--- config.mk ---
export PLATFORM = asap7
export DESIGN_NAME = rr_mux_sched_flat
export DESIGN_NICKNAME = d
export VERILOG_FILES = /design/src/rtl/rr_mux_sched_if.sv /design/src/rtl/rr_mux_sched.sv /design/src/flat_wrapper.sv
export SDC_FILE = /design/constraint.sdc
export NUM_CORES = 1
export LEC_CHECK = 0
export ABC_AREA = 1
export BUFFER_PORTS_ARGS = -buffer_cell BUFx2_ASAP7_75t_R
export CAP_MARGIN = 20
export CORE_ASPECT_RATIO = 1.25
export CORE_MARGIN = 1.2
export CORE_UTILIZATION = 51
export CORNER = BC
export CTS_CLUSTER_SIZE = 14
export DETAILED_ROUTE_END_ITERATION = 10
export PLACE_DENSITY = 0.79
export SKIP_LAST_GASP = 1
export SYNTH_ARGS = -nofsm -noshare
export SYNTH_HDL_FRONTEND = slang
export SYNTH_SLANG_ARGS = --single-unit
--- constraint.sdc ---
# times in ps, capacitances in fF
create_clock -name clk -period 210 [get_ports clk]
set_input_delay 10.5 -clock clk [delete_from_list [all_inputs] [get_ports clk]]
set_output_delay 10.5 -clock clk [all_outputs]
set_load 0.5 [all_outputs]
--- src/rtl/rr_mux_sched_if.sv ---
// Requester/consumer bundle for the round-robin mux scheduler.
interface rr_mux_sched_if #(
  parameter int unsigned DATA_W = 8
);
  logic [3:0]          req;
  logic [4*DATA_W-1:0] data_i;
  logic                out_ready;
  logic [3:0]          gnt;
  logic [1:0]          sel;
  logic                out_valid;
  logic [DATA_W-1:0]   out_data;
  logic [1:0]          out_src;
  logic                busy;

  modport master (
    output req, data_i, out_ready,
    input  gnt, sel, out_valid, out_data, out_src, busy
  );

  modport slave (
    input  req, data_i, out_ready,
    output gnt, sel, out_valid, out_data, out_src, busy
  );
endinterface

--- src/rtl/rr_mux_sched.sv ---
// Round-robin scheduler driving a registered 4:1 source mux; up to BURST_LEN
// beats per grant, presented downstream on a valid/ready output register.
module rr_mux_sched #(
  parameter int unsigned DATA_W    = 8,
  parameter int unsigned BURST_LEN = 4
) (
  input  logic           clk,
  input  logic           rst_b,
  rr_mux_sched_if.slave  bus
);
  localparam int unsigned CNT_W = $clog2(BURST_LEN + 1);

  typedef enum logic {IDLE, XFER} state_e;

  state_e              state_q, state_d;
  logic [3:0]          gnt_q, gnt_d;
  logic [1:0]          sel_q, sel_d;
  logic [1:0]          last_q, last_d;
  logic [CNT_W-1:0]    cnt_q, cnt_d;
  logic                out_valid_q, out_valid_d;
  logic [DATA_W-1:0]   out_data_q, out_data_d;
  logic [1:0]          out_src_q, out_src_d;

  logic                found;
  logic [1:0]          win;
  logic [1:0]          idx;
  logic                can_load;
  logic                capture;
  logic [CNT_W-1:0]    cnt_inc;

  always_ff @(posedge clk or negedge rst_b) begin
    if (!rst_b) begin
      state_q     <= IDLE;
      gnt_q       <= '0;
      sel_q       <= '0;
      last_q      <= 2'd3;
      cnt_q       <= '0;
      out_valid_q <= 1'b0;
      out_data_q  <= '0;
      out_src_q   <= '0;
    end else begin
      state_q     <= state_d;
      gnt_q       <= gnt_d;
      sel_q       <= sel_d;
      last_q      <= last_d;
      cnt_q       <= cnt_d;
      out_valid_q <= out_valid_d;
      out_data_q  <= out_data_d;
      out_src_q   <= out_src_d;
    end
  end

  always_comb begin
    state_d     = state_q;
    gnt_d       = gnt_q;
    sel_d       = sel_q;
    last_d      = last_q;
    cnt_d       = cnt_q;
    out_valid_d = out_valid_q;
    out_data_d  = out_data_q;
    out_src_d   = out_src_q;
    found       = 1'b0;
    win         = '0;
    idx         = '0;
    can_load    = !out_valid_q || bus.out_ready;
    capture     = 1'b0;
    cnt_inc     = cnt_q + CNT_W'(1);

    // Output register drains whenever the consumer takes the beat.
    if (out_valid_q && bus.out_ready) begin
      out_valid_d = 1'b0;
    end

    case (state_q)
      IDLE: begin
        gnt_d = '0;
        // Rotating priority starting just after the previous winner.
        for (int k = 1; k <= 4; k++) begin
          idx = last_q + 2'(k);
          if (!found && bus.req[idx]) begin
            found = 1'b1;
            win   = idx;
          end
        end
        if (found) begin
          state_d = XFER;
          gnt_d   = 4'b0001 << win;
          sel_d   = win;
          last_d  = win;
          cnt_d   = '0;
        end
      end
      XFER: begin
        capture = bus.req[sel_q] && can_load;
        if (capture) begin
          out_data_d  = bus.data_i[sel_q*DATA_W +: DATA_W];
          out_src_d   = sel_q;
          out_valid_d = 1'b1;
          cnt_d       = cnt_inc;
          if (cnt_inc == CNT_W'(BURST_LEN)) begin
            state_d = IDLE;
            gnt_d   = '0;
            cnt_d   = '0;
          end
        end else if (!bus.req[sel_q]) begin
          state_d = IDLE;
          gnt_d   = '0;
          cnt_d   = '0;
        end
      end
      default: begin
        state_d = IDLE;
        gnt_d   = '0;
      end
    endcase
  end

  assign bus.gnt       = gnt_q;
  assign bus.sel       = sel_q;
  assign bus.out_valid = out_valid_q;
  assign bus.out_data  = out_data_q;
  assign bus.out_src   = out_src_q;
  assign bus.busy      = (state_q == XFER);
endmodule

--- src/flat_wrapper.sv ---
// flat-port wrapper written by rule: the top's interface ports become plain ports
module rr_mux_sched_flat 
#(
  parameter int unsigned DATA_W    = 8,
  parameter int unsigned BURST_LEN = 4
)
  (clk, rst_b, bus_req, bus_data_i, bus_out_ready, bus_gnt, bus_sel, bus_out_valid, bus_out_data, bus_out_src, bus_busy);
  rr_mux_sched_if #(.DATA_W(DATA_W)) bus_i ();
  input  logic clk;
  input  logic rst_b;
  input wire logic [$bits(bus_i.req)-1:0] bus_req;
  input wire logic [$bits(bus_i.data_i)-1:0] bus_data_i;
  input wire logic [$bits(bus_i.out_ready)-1:0] bus_out_ready;
  output wire logic [$bits(bus_i.gnt)-1:0] bus_gnt;
  output wire logic [$bits(bus_i.sel)-1:0] bus_sel;
  output wire logic [$bits(bus_i.out_valid)-1:0] bus_out_valid;
  output wire logic [$bits(bus_i.out_data)-1:0] bus_out_data;
  output wire logic [$bits(bus_i.out_src)-1:0] bus_out_src;
  output wire logic [$bits(bus_i.busy)-1:0] bus_busy;
  assign bus_i.req = bus_req;
  assign bus_i.data_i = bus_data_i;
  assign bus_i.out_ready = bus_out_ready;
  assign bus_gnt = bus_i.gnt;
  assign bus_sel = bus_i.sel;
  assign bus_out_valid = bus_i.out_valid;
  assign bus_out_data = bus_i.out_data;
  assign bus_out_src = bus_i.out_src;
  assign bus_busy = bus_i.busy;
  rr_mux_sched #(.DATA_W(DATA_W), .BURST_LEN(BURST_LEN)) u_core (.clk(clk), .rst_b(rst_b), .bus(bus_i));
endmodule
==> results by group, run 1 <==
Place
  • PortBufs: 56
  • Hpwl dp: 443 um
  • Routability congestion estimate: 0.518
  • Dpl ws: 5.96 ps

GRT
  • Tot GR Track Use: 0.0742
  • Largest net degree at the start of global routing: 23
  • GR Overflow Total: 0
  • First-pass GRT wire length: 905 um
  • Vias in the first global route: 2111

Clocking
  • Worst-skew pair later-pin latency: 36 ps
  • Max Buffers Root-to-Sink: 2
  • Clock root cell: BUFx2
  • H-tree depth: 1
  • Clk sink count: 23
  • Num CTS Buffers: 3
  • Reg clk slew, reported paths: 31 ps
  • CTS tree: built

Finish
  • Area growth syn-to-layout: 31.0%
  • Most frequent cells in the layout: BUFx2, INVx1, NAND2x1
  • # diodes: 0
  • Layout cell share with drive strength beyond 1: 0.456
  • Commonest non-fill, non-tap cell in the layout: BUFx2
  • Fin nets: 358
  • Share of the core filled with cells: 0.703

Critical path
  • Worst EP arrival: 229 ps
  • CP Cell Sequence: BUFx6f > XOR2x2 > BUFx3 > NOR2x1 > NOR2x1 > AND3x4 > NOR3x2 > OAI21x1
  • Crit start category: flop
  • Crit path capture type: flop
  • Crit path max fanout: 7
  • Critical path class: flop to flop
  • Worst Path Required: 234 ps
  • Top cell by count, worst path: NOR2x1
  • Crit path max-delay family: simple AND/OR/NAND/NOR gates
  • Worst path bufs/invs: 2
  • CP max-delay cell: DFFASRHQNx1
  • Max incr delay on CP: 50 ps

Yosys
  • Netlist cell types: 30
  • Mapped cell area: 27.2 um2
  • Seq/Total Area, Yosys: 0.320
  • Synth warn: 1
  • Syn avg cell area: 0.124 um2
  • Number of synthesized register bits: 23
  • Cells after Synth: 220

Die
  • Core box area: 50.7 um2
  • Die X-Extent: 8.93 um
  • Die area: 94.4 um2
  • IO Count: 57
  • Starting density of the core: 0.537
  • Num rows: 29
  • Die H: 10.6 um

STA
  • Fin crit period: 205 ps
  • Count of final hold-check violations: 0
  • Final Cycle Share: 0.979
  • Slew @ Worst Pin: 77.4 ps
  • RSZ-0062 raised after global routing: true
  • Final setup violation count: 0
  • Final Max Slew Viols: 0
  • Final WS setup: 4.50 ps
  • Clk_skew: 3.71 ps
  • Worst slew margin: 0.758
  • Setup tns final: 0 ps
  • Fmax: 4.87 GHz

Drt
  • Via/cell ratio: 5.76
  • Pre-antenna DRT Iters: 3
  • ANT nets after route: 0
  • DRC violation count after routing: 0
  • Post-Route WL: 568 um
  • Initial DRC count: 34
  • Vias: 2166
  • Wirelength per Cell: 1.51 um

Pwr
  • P_sw: 0.000710 W
  • Clock power frac: 0.065
  • Flop pwr share: 0.204
  • P_int: 0.000886 W
  • Net Sw Frac: 0.445
  • Leak: 19.0 nW
  • VDD IR max: 0.00809 V
  • Comb pwr share: 0.732
  • Pwr dens: 44800 nW/um2

Hold path
  • HP Class: primary input to flop

Flow run
  • # Max-Cap Violations: 0

Status
  • Status: finished, final reports clean
path summary, 6_finish.rpt:
kind,cells past startpoint,endpoint,from,slack (ps)
min reg2reg,1,u_core.cnt_q[1]$_DFFE_PN0P_,u_core.cnt_q[1]$_DFFE_PN0P_,43
min in group asynchronous,5,u_core.last_q[1]$_DFFE_PN1P_,rst_b,13
max reg2reg,8,u_core.last_q[1]$_DFFE_PN1P_,u_core.last_q[0]$_DFFE_PN1P_,5
max,8,u_core.last_q[1]$_DFFE_PN1P_,u_core.last_q[0]$_DFFE_PN1P_,5
max in group asynchronous,5,u_core.bus.out_data[3]$_DFFE_PN0P_,rst_b,163
min,5,u_core.cnt_q[1]$_DFFE_PN0P_,bus_out_ready,10
cell type report:
cell class,count,area [um2]
inverter,34,1.59
timing repair buffer,82,6.39
sequential,23,8.72
multi-input combinational,152,15.8
clock buffer,4,0.452
tie,23,1.01
tap,58,1.69
fill,315,15.1
flip-flops by register name, summed over array words and instances, names as in the netlist:
register              flops
u_core.bus.out_data       8
u_core.bus.gnt            4
u_core.cnt_q              3
u_core.bus.out_src        2
u_core.bus.sel            2
u_core.last_q             2
u_core.bus.busy           1
u_core.bus.out_valid      1
power by group through the flow:
stage	Combinational, W	Clock [W]	Sequential [W]
finish	0.00117	0.000103	0.000325
global route	0.00123	0.000110	0.000329
CTS	0.00108	0.000104	0.000325
detailed placement	0.00108	0	0.000330
global placement	0.00107	0	0.000329
floorplan	0.000969	0	0.000318
metrics by stage:
step,hold WS (ps),cell area (um2),std cells,power (W)
floorplan,-15.3,28.2,242,0.00129
finish,10.5,35.6,376,0.00160
global route,10.1,35.6,376,0.00167
CTS,9.84,34.3,364,0.00151
global placement,23.6,33.4,354,0.00140
detailed placement,23.9,33.4,354,0.00141
cells in the mapped netlist, drive strengths merged:
library cell / number / area, um2
DFFASRHQN: 23 / 8.72
BUF: 10 / 1.27
OR2: 2 / 0.175
NAND2: 35 / 3.24
OAI22: 1 / 0.146
NOR2: 20 / 1.81
OAI21: 15 / 1.75
AND2: 13 / 1.20
AOI21: 6 / 0.700
XOR2: 1 / 0.160
TIEHI: 1 / 0.0437
NAND3: 6 / 0.962
AND3: 2 / 0.292
NOR3: 1 / 0.292
XNOR2: 1 / 0.160
AO21: 20 / 1.76
INV: 34 / 1.56
OA21: 28 / 2.86
AO22: 1 / 0.131
logic make-up after synthesis:
family	Yosys count	synth area share
buffers and inverters	44	0.104
AO/OA/AOI/OAI	71	0.270
other	1	0.00161
XOR/XNOR	2	0.0118
AND/OR/NAND/NOR	79	0.292
flip-flops	23	0.320
layer usage:
metal	vias to the layer above	routed length (um)	GRT usage
M6	0	0	0
M3	127	289	0.156
M7	-	0	0
M4	39	46	0.0102
M5	0	51	0.0471
M1	868	-	-
M2	1132	181	0.148
tightest hold or removal path, delay by kind of cell:
family,cells,cell delay [ps]
buf+inv,2,22
compound gates,2,20
simple gates,1,10
what timing repair did:
| item | 4_1_cts | 5_1_grt |
|---|---|---|
| setup buffers | 0 | 11 |
| hold endpoints to repair | 25 | 0 |
| resized for setup | 0 | 6 |
| hold buffers | 6 | 0 |
| endpoints found under the setup margin | 0 | 12 |
(Power assumes the default switching activity.)
==> run 2: changes to the inputs <==
- CAP_MARGIN: 20 -> default
- CTS_CLUSTER_DIAMETER: default -> 15
- RECOVER_POWER: default -> 100
==> results by group, run 2 (same netlist as run 1, synthesis figures left out) <==
Critical path
  • Internal reg-to-reg setup slack: 4 ps (about the same)
  • Worst Path Required: 234 ps (about the same)
  • Critical path class: flop to flop
  • Top cell by count, worst path: NOR2x1
  • Crit path max fanout: 7 (unchanged)
  • Crit start category: flop
  • Crit path capture type: flop
  • CP max-delay cell: DFFASRHQNx1
  • Max incr delay on CP: 50 ps (about the same)
  • Worst path bufs/invs: 2 (unchanged)
  • CP Cell Sequence: BUFx6f > XOR2x2 > BUFx3 > NOR2x1 > NOR2x1 > AND3x4 > NOR3x2 > OAI21x1
  • Worst EP arrival: 229 ps (about the same)
  • Crit path max-delay family: simple AND/OR/NAND/NOR gates

Finish
  • Share of the core filled with cells: 0.702 (-0.000862)
  • Fin cells: 376 (unchanged)
  • Area growth syn-to-layout: 30.8%
  • # diodes: 0 (unchanged)
  • Sequential Area: 8.72 um2 (unchanged)
  • Layout cell share with drive strength beyond 1: 0.456 (unchanged)
  • Fill count: 316 (+0.32%)
  • Largest register FFs: 8 (unchanged)
  • Multi-input logic area: 15.8 um2 (unchanged)
  • Most frequent cells in the layout: BUFx2, INVx1, NAND2x1
  • Fin nets: 358 (unchanged)
  • Commonest non-fill, non-tap cell in the layout: BUFx2

STA
  • Fin crit period: 206 ps (+0.0374 ps)
  • Clk_skew: 3.67 ps (-0.0358 ps)
  • Final setup violation count: 0 (unchanged)
  • Setup tns final: 0 ps (unchanged)
  • Final Cycle Share: 0.979 (about the same)
  • Fmax: 4.87 GHz (about the same)
  • Final Max Slew Viols: 0 (unchanged)
  • Slew @ Worst Pin: 77.4 ps (-0.000397 ps)
  • RSZ-0062 raised after global routing: true
  • Count of final hold-check violations: 0 (unchanged)
  • Worst slew margin: 0.758 (about the same)
  • Fin Hold WS: 10.4 ps (-0.0175 ps)

Flow run
  • # Max-Cap Violations: 0 (unchanged)

Die
  • Die area: 94.4 um2 (unchanged)
  • Die X-Extent: 8.93 um (unchanged)
  • IO Count: 57 (unchanged)
  • Die H: 10.6 um (unchanged)
  • Core box area: 50.7 um2 (unchanged)
  • Starting density of the core: 0.537 (unchanged)
  • Num rows: 29 (unchanged)

Hold path
  • HP Class: primary input to flop

GRT
  • First-pass GRT wire length: 905 um (unchanged)
  • Tot GR Track Use: 0.0742 (unchanged)
  • GR Overflow Total: 0 (unchanged)
  • Largest net degree at the start of global routing: 23 (unchanged)
  • Vias in the first global route: 2111 (unchanged)

Place
  • PortBufs: 56 (unchanged)
  • Hpwl dp: 443 um (unchanged)
  • Placed insts: 354 (unchanged)
  • Routability congestion estimate: 0.518 (unchanged)

Pwr
  • Pwr dens: 44700 nW/um2 (-0.19%)
  • VDD IR max: 0.00788 V (-2.6%)
  • Leak: 18.9 nW (-0.34%)

Drt
  • DRC violation count after routing: 0 (unchanged)
  • Initial DRC count: 34 (unchanged)
  • ANT nets after route: 0 (unchanged)
  • Via/cell ratio: 5.77 (+0.18%)
  • Wirelength per Cell: 1.51 um (unchanged)
  • Pre-antenna DRT Iters: 3 (unchanged)
  • Vias: 2170 (+0.18%)
  • Post-Route WL: 568 um (unchanged)

Clocking
  • Reg clk slew, reported paths: 31 ps (about the same)
  • CTS tree: built
  • Max Buffers Root-to-Sink: 2 (unchanged)
  • Num CTS Buffers: 3 (unchanged)
  • Worst-skew pair later-pin latency: 36 ps (about the same)
  • Clk sink count: 23 (unchanged)
  • Clock root cell: BUFx2
  • H-tree depth: 1 (unchanged)

Status
  • Status: finished, final reports clean
run 2: cell count changes in the layout (fill, tap and decap cells not counted):
cell	previous run	this run
BUFx2	65	68
BUFx3	18	15
run 2: through the flow:
stage	total power (W)	area (um2)	setup WS, ps
finish	0.00159	35.6	4.47
global route	0.00166	35.6	-2.81
CTS	0.00151	34.3	1.80
detailed placement	0.00141	33.4	5.96
global placement	0.00140	33.4	8.11
floorplan	0.00129	28.2	13.6
run 2: timing repair:
action / 4_1_cts / 5_1_grt
hold buffers: 6 / 0
setup endpoints to repair: 0 / 12
setup buffers: 0 / 11
gates resized for setup: 0 / 6
endpoints found under the hold margin: 25 / 0
run 2: per-layer routing:
layer / vias up / GRT usage / wire length [um]
M7: - / 0 / 0
M6: 0 / 0 / 0
M5: 0 / 0.0471 / 51
M4: 39 / 0.0102 / 46
M3: 126 / 0.156 / 289
M2: 1137 / 0.148 / 180
M1: 868 / - / -
run 2: layout make-up:
| type | instances | share of cell area |
|---|---|---|
| multi-input combinational | 152 | 0.444 |
| sequential | 23 | 0.245 |
| timing repair buffer | 82 | 0.178 |
| tap | 58 | 0.0475 |
| inverter | 34 | 0.0446 |
| tie | 23 | 0.0283 |
| clock buffer | 4 | 0.0127 |
run 2: worst paths after layout:
path,start,endpoint,cells past startpoint
worst max register to register,u_core.last_q[0]$_DFFE_PN1P_,u_core.last_q[1]$_DFFE_PN1P_,8
worst min register to register,u_core.cnt_q[1]$_DFFE_PN0P_,u_core.cnt_q[1]$_DFFE_PN0P_,1
max in group asynchronous,rst_b,u_core.bus.out_data[3]$_DFFE_PN0P_,5
worst min-delay path,bus_out_ready,u_core.cnt_q[1]$_DFFE_PN0P_,5
worst max-delay path,u_core.last_q[0]$_DFFE_PN1P_,u_core.last_q[1]$_DFFE_PN1P_,8
min in group asynchronous,rst_b,u_core.last_q[1]$_DFFE_PN1P_,5
run 2: power by group:
part / switching, W / leakage (nW) / internal, W
clock network: 0.0000515 / 0.359 / 0.0000518
registers: 0.0000594 / 2.64 / 0.000265
logic: 0.000598 / 15.9 / 0.000564
run 2: worst min-delay path, delay by kind of cell:
kind	cells	cell delay [ps]
compound gates	2	20
buf+inv	2	22
simple gates	1	10
==> run 3: changes to the inputs <==
- BUFFER_PORTS_ARGS: -buffer_cell BUFx2_ASAP7_75t_R -> -buffer_cell BUFx4_ASAP7_75t_R
==> results by group, run 3 (same netlist as run 1, synthesis figures left out) <==
Clocking
  • Reg clk slew, reported paths: 30 ps (about the same)
  • H-tree depth: 1 (unchanged)
  • Clock root cell: BUFx2
  • CTS tree: built
  • Num CTS Buffers: 3 (unchanged)
  • Worst-skew pair later-pin latency: 36 ps (about the same)
  • Max Buffers Root-to-Sink: 2 (unchanged)
  • Clk sink count: 23 (unchanged)

Die
  • Starting density of the core: 0.537 (unchanged)
  • Num rows: 29 (unchanged)
  • Die area: 94.4 um2 (unchanged)
  • Core box area: 50.7 um2 (unchanged)
  • Die H: 10.6 um (unchanged)
  • IO Count: 57 (unchanged)
  • Die X-Extent: 8.93 um (unchanged)

Critical path
  • Worst reg2reg path depth: 10 (+2)
  • Reg2reg end: u_core.bus.gnt[0]$_DFFE_PN0P_
  • Critical Path Source: u_core.last_q[0]$_DFFE_PN1P_
  • Crit path capture type: flop
  • Worst Path Required: 234 ps (about the same)
  • Crit path max fanout: 11 (+4)
  • Launching point of the worst reg2reg path: u_core.last_q[0]$_DFFE_PN1P_
  • Worst setup path end: u_core.bus.gnt[0]$_DFFE_PN0P_
  • Worst EP arrival: 226 ps (-3 ps)
  • Internal reg-to-reg setup slack: 8 ps (+3 ps)
  • Critical path class: flop to flop
  • Crit start category: flop

Pwr
  • VDD IR max: 0.00820 V (+4.1%)
  • Flop pwr share: 0.200 (-0.004)
  • Comb pwr share: 0.734 (+0.003)
  • Clock power frac: 0.065 (about the same)
  • Leak: 20.3 nW (+7.3%)
  • P_int: 0.000905 W (+2.6%)
  • Net Sw Frac: 0.436 (-0.0103)
  • P_sw: 0.000698 W (-1.6%)
  • Pwr dens: 44000 nW/um2 (-1.5%)
  • Power Total: 0.00160 W (+0.75%)

Finish
  • Area growth syn-to-layout: 33.8%
  • Share of the core filled with cells: 0.718 (+0.0161)
  • Fin nets: 349 (-2.5%)
  • Layout cell share with drive strength beyond 1: 0.430 (-0.0256)
  • Fill count: 285 (-9.8%)
  • # diodes: 0 (unchanged)
  • Most frequent cells in the layout: BUFx4, INVx1, NAND2x1
  • Largest register FFs: 8 (unchanged)
  • Commonest non-fill, non-tap cell in the layout: BUFx4

GRT
  • Largest net degree at the start of global routing: 24 (+4.3%)
  • Tot GR Track Use: 0.0746 (+0.000423)
  • First-pass GRT wire length: 904 um (-0.11%)
  • GR Overflow Total: 0 (unchanged)
  • Vias in the first global route: 2083 (-1.3%)

Place
  • Routability congestion estimate: 0.521 (+0.68%)
  • Hpwl dp: 462 um (+4.2%)
  • PortBufs: 56 (unchanged)

Drt
  • M4 WL: 29 um (-37%)
  • M3 WL post-DR: 288 um (-0.35%)
  • ANT nets after route: 0 (unchanged)
  • Via/cell ratio: 5.68 (-1.5%)
  • Wirelength per Cell: 1.54 um (+1.9%)
  • Vias: 2086 (-3.9%)
  • Initial DRC count: 32 (-5.9%)
  • Highest routed layer: M5
  • DRC violation count after routing: 0 (unchanged)
  • WL M2: 200 um (+11%)
  • Pre-antenna DRT Iters: 4 (+1)
  • Post-Route WL: 565 um (-0.53%)

STA
  • Count of final hold-check violations: 0 (unchanged)
  • Final setup violation count: 0 (unchanged)
  • Fmax: 4.94 GHz (+1.6%)
  • Slew @ Worst Pin: 81.7 ps (+4.34 ps)
  • Final Cycle Share: 0.963 (-0.0157)
  • Worst slew margin: 0.745 (-0.0136)
  • Clk_skew: 3.19 ps (-0.487 ps)
  • Final Max Slew Viols: 0 (unchanged)
  • Fin crit period: 202 ps (-3.31 ps)

Status
  • Status: finished, final reports clean

Flow run
  • # Max-Cap Violations: 0 (unchanged)

Hold path
  • HP Class: primary input to flop
-- run 3: worst min-delay path by stage --
stage | start | endpoint | slack [ps] | depth (start not counted)
floorplan | rst_b | u_core.last_q[0]$_DFFE_PN1P_ | -15 | 0
global placement | rst_b | u_core.bus.out_src[0]$_DFFE_PN0P_ | 19 | 1
detailed placement | rst_b | u_core.cnt_q[1]$_DFFE_PN0P_ | 19 | 1
CTS | bus_out_ready | u_core.cnt_q[0]$_DFFE_PN0P_ | 4 | 4
global route | bus_out_ready | u_core.cnt_q[1]$_DFFE_PN0P_ | 3 | 4
finish | bus_out_ready | u_core.cnt_q[1]$_DFFE_PN0P_ | 4 | 4
-- run 3: power by group through the flow --
stage                     clock [W]  combinational [W]  sequential (W)
after floorplan                   0           0.000969        0.000318
after detailed placement          0            0.00114        0.000327
after global routing       0.000110            0.00123        0.000326
after global placement            0            0.00114        0.000325
final                      0.000105            0.00118        0.000321
after CTS                  0.000104            0.00115        0.000322
-- run 3: layout make-up --
type / count / area (um2) / share of cell area
Inverter: 34 / 1.56 / 0.0428
Multi-Input combinational cell: 152 / 15.7 / 0.431
Clock buffer: 4 / 0.452 / 0.0124
Timing Repair Buffer: 73 / 7.30 / 0.201
Tap cell: 58 / 1.69 / 0.0464
Tie cell: 23 / 1.01 / 0.0276
Sequential cell: 23 / 8.72 / 0.239
-- run 3: what timing repair did --
item                                   4_1_cts  5_1_grt
endpoints found under the hold margin       23        0
setup buffers                                0        5
setup endpoints to repair                    0        5
hold buffers                                 2        0
resized for setup                            0        2
-- run 3: routing by layer --
metal  up-vias  GRT usage
M5           0     0.0457
M2        1092      0.152
M3         104      0.156
M7           -          0
M1         850          -
M4          40    0.00884
M6           0          0
-- run 3: worst max-delay path, stage by stage (launching register included) --
cell         delay [ps]
DFFASRHQNx1          46
BUFx6f               20
BUFx4f               19
NAND2x1              11
NAND2x1              10
NAND2x1              15
AOI21x1              12
AND2x2               22
NOR2x1                9
NAND2x1              11
OAI21x1              11
-- run 3: per-stage QoR --
stage | instances | setup TNS [ps] | hold slack, ps | cell area, um2 | setup WS [ps]
6_report | 367 | 0 | 4.10 | 36.4 | 7.77
5_1_grt | 367 | -0.707 | 3.03 | 36.4 | -0.707
4_1_cts | 362 | 0 | 3.78 | 35.9 | 4.61
3_5_place_dp | 356 | 0 | 19.4 | 35.3 | 8.83
3_3_place_gp | 356 | 0 | 18.7 | 35.3 | 10.5
2_1_floorplan | 242 | 0 | -15.3 | 28.2 | 13.6
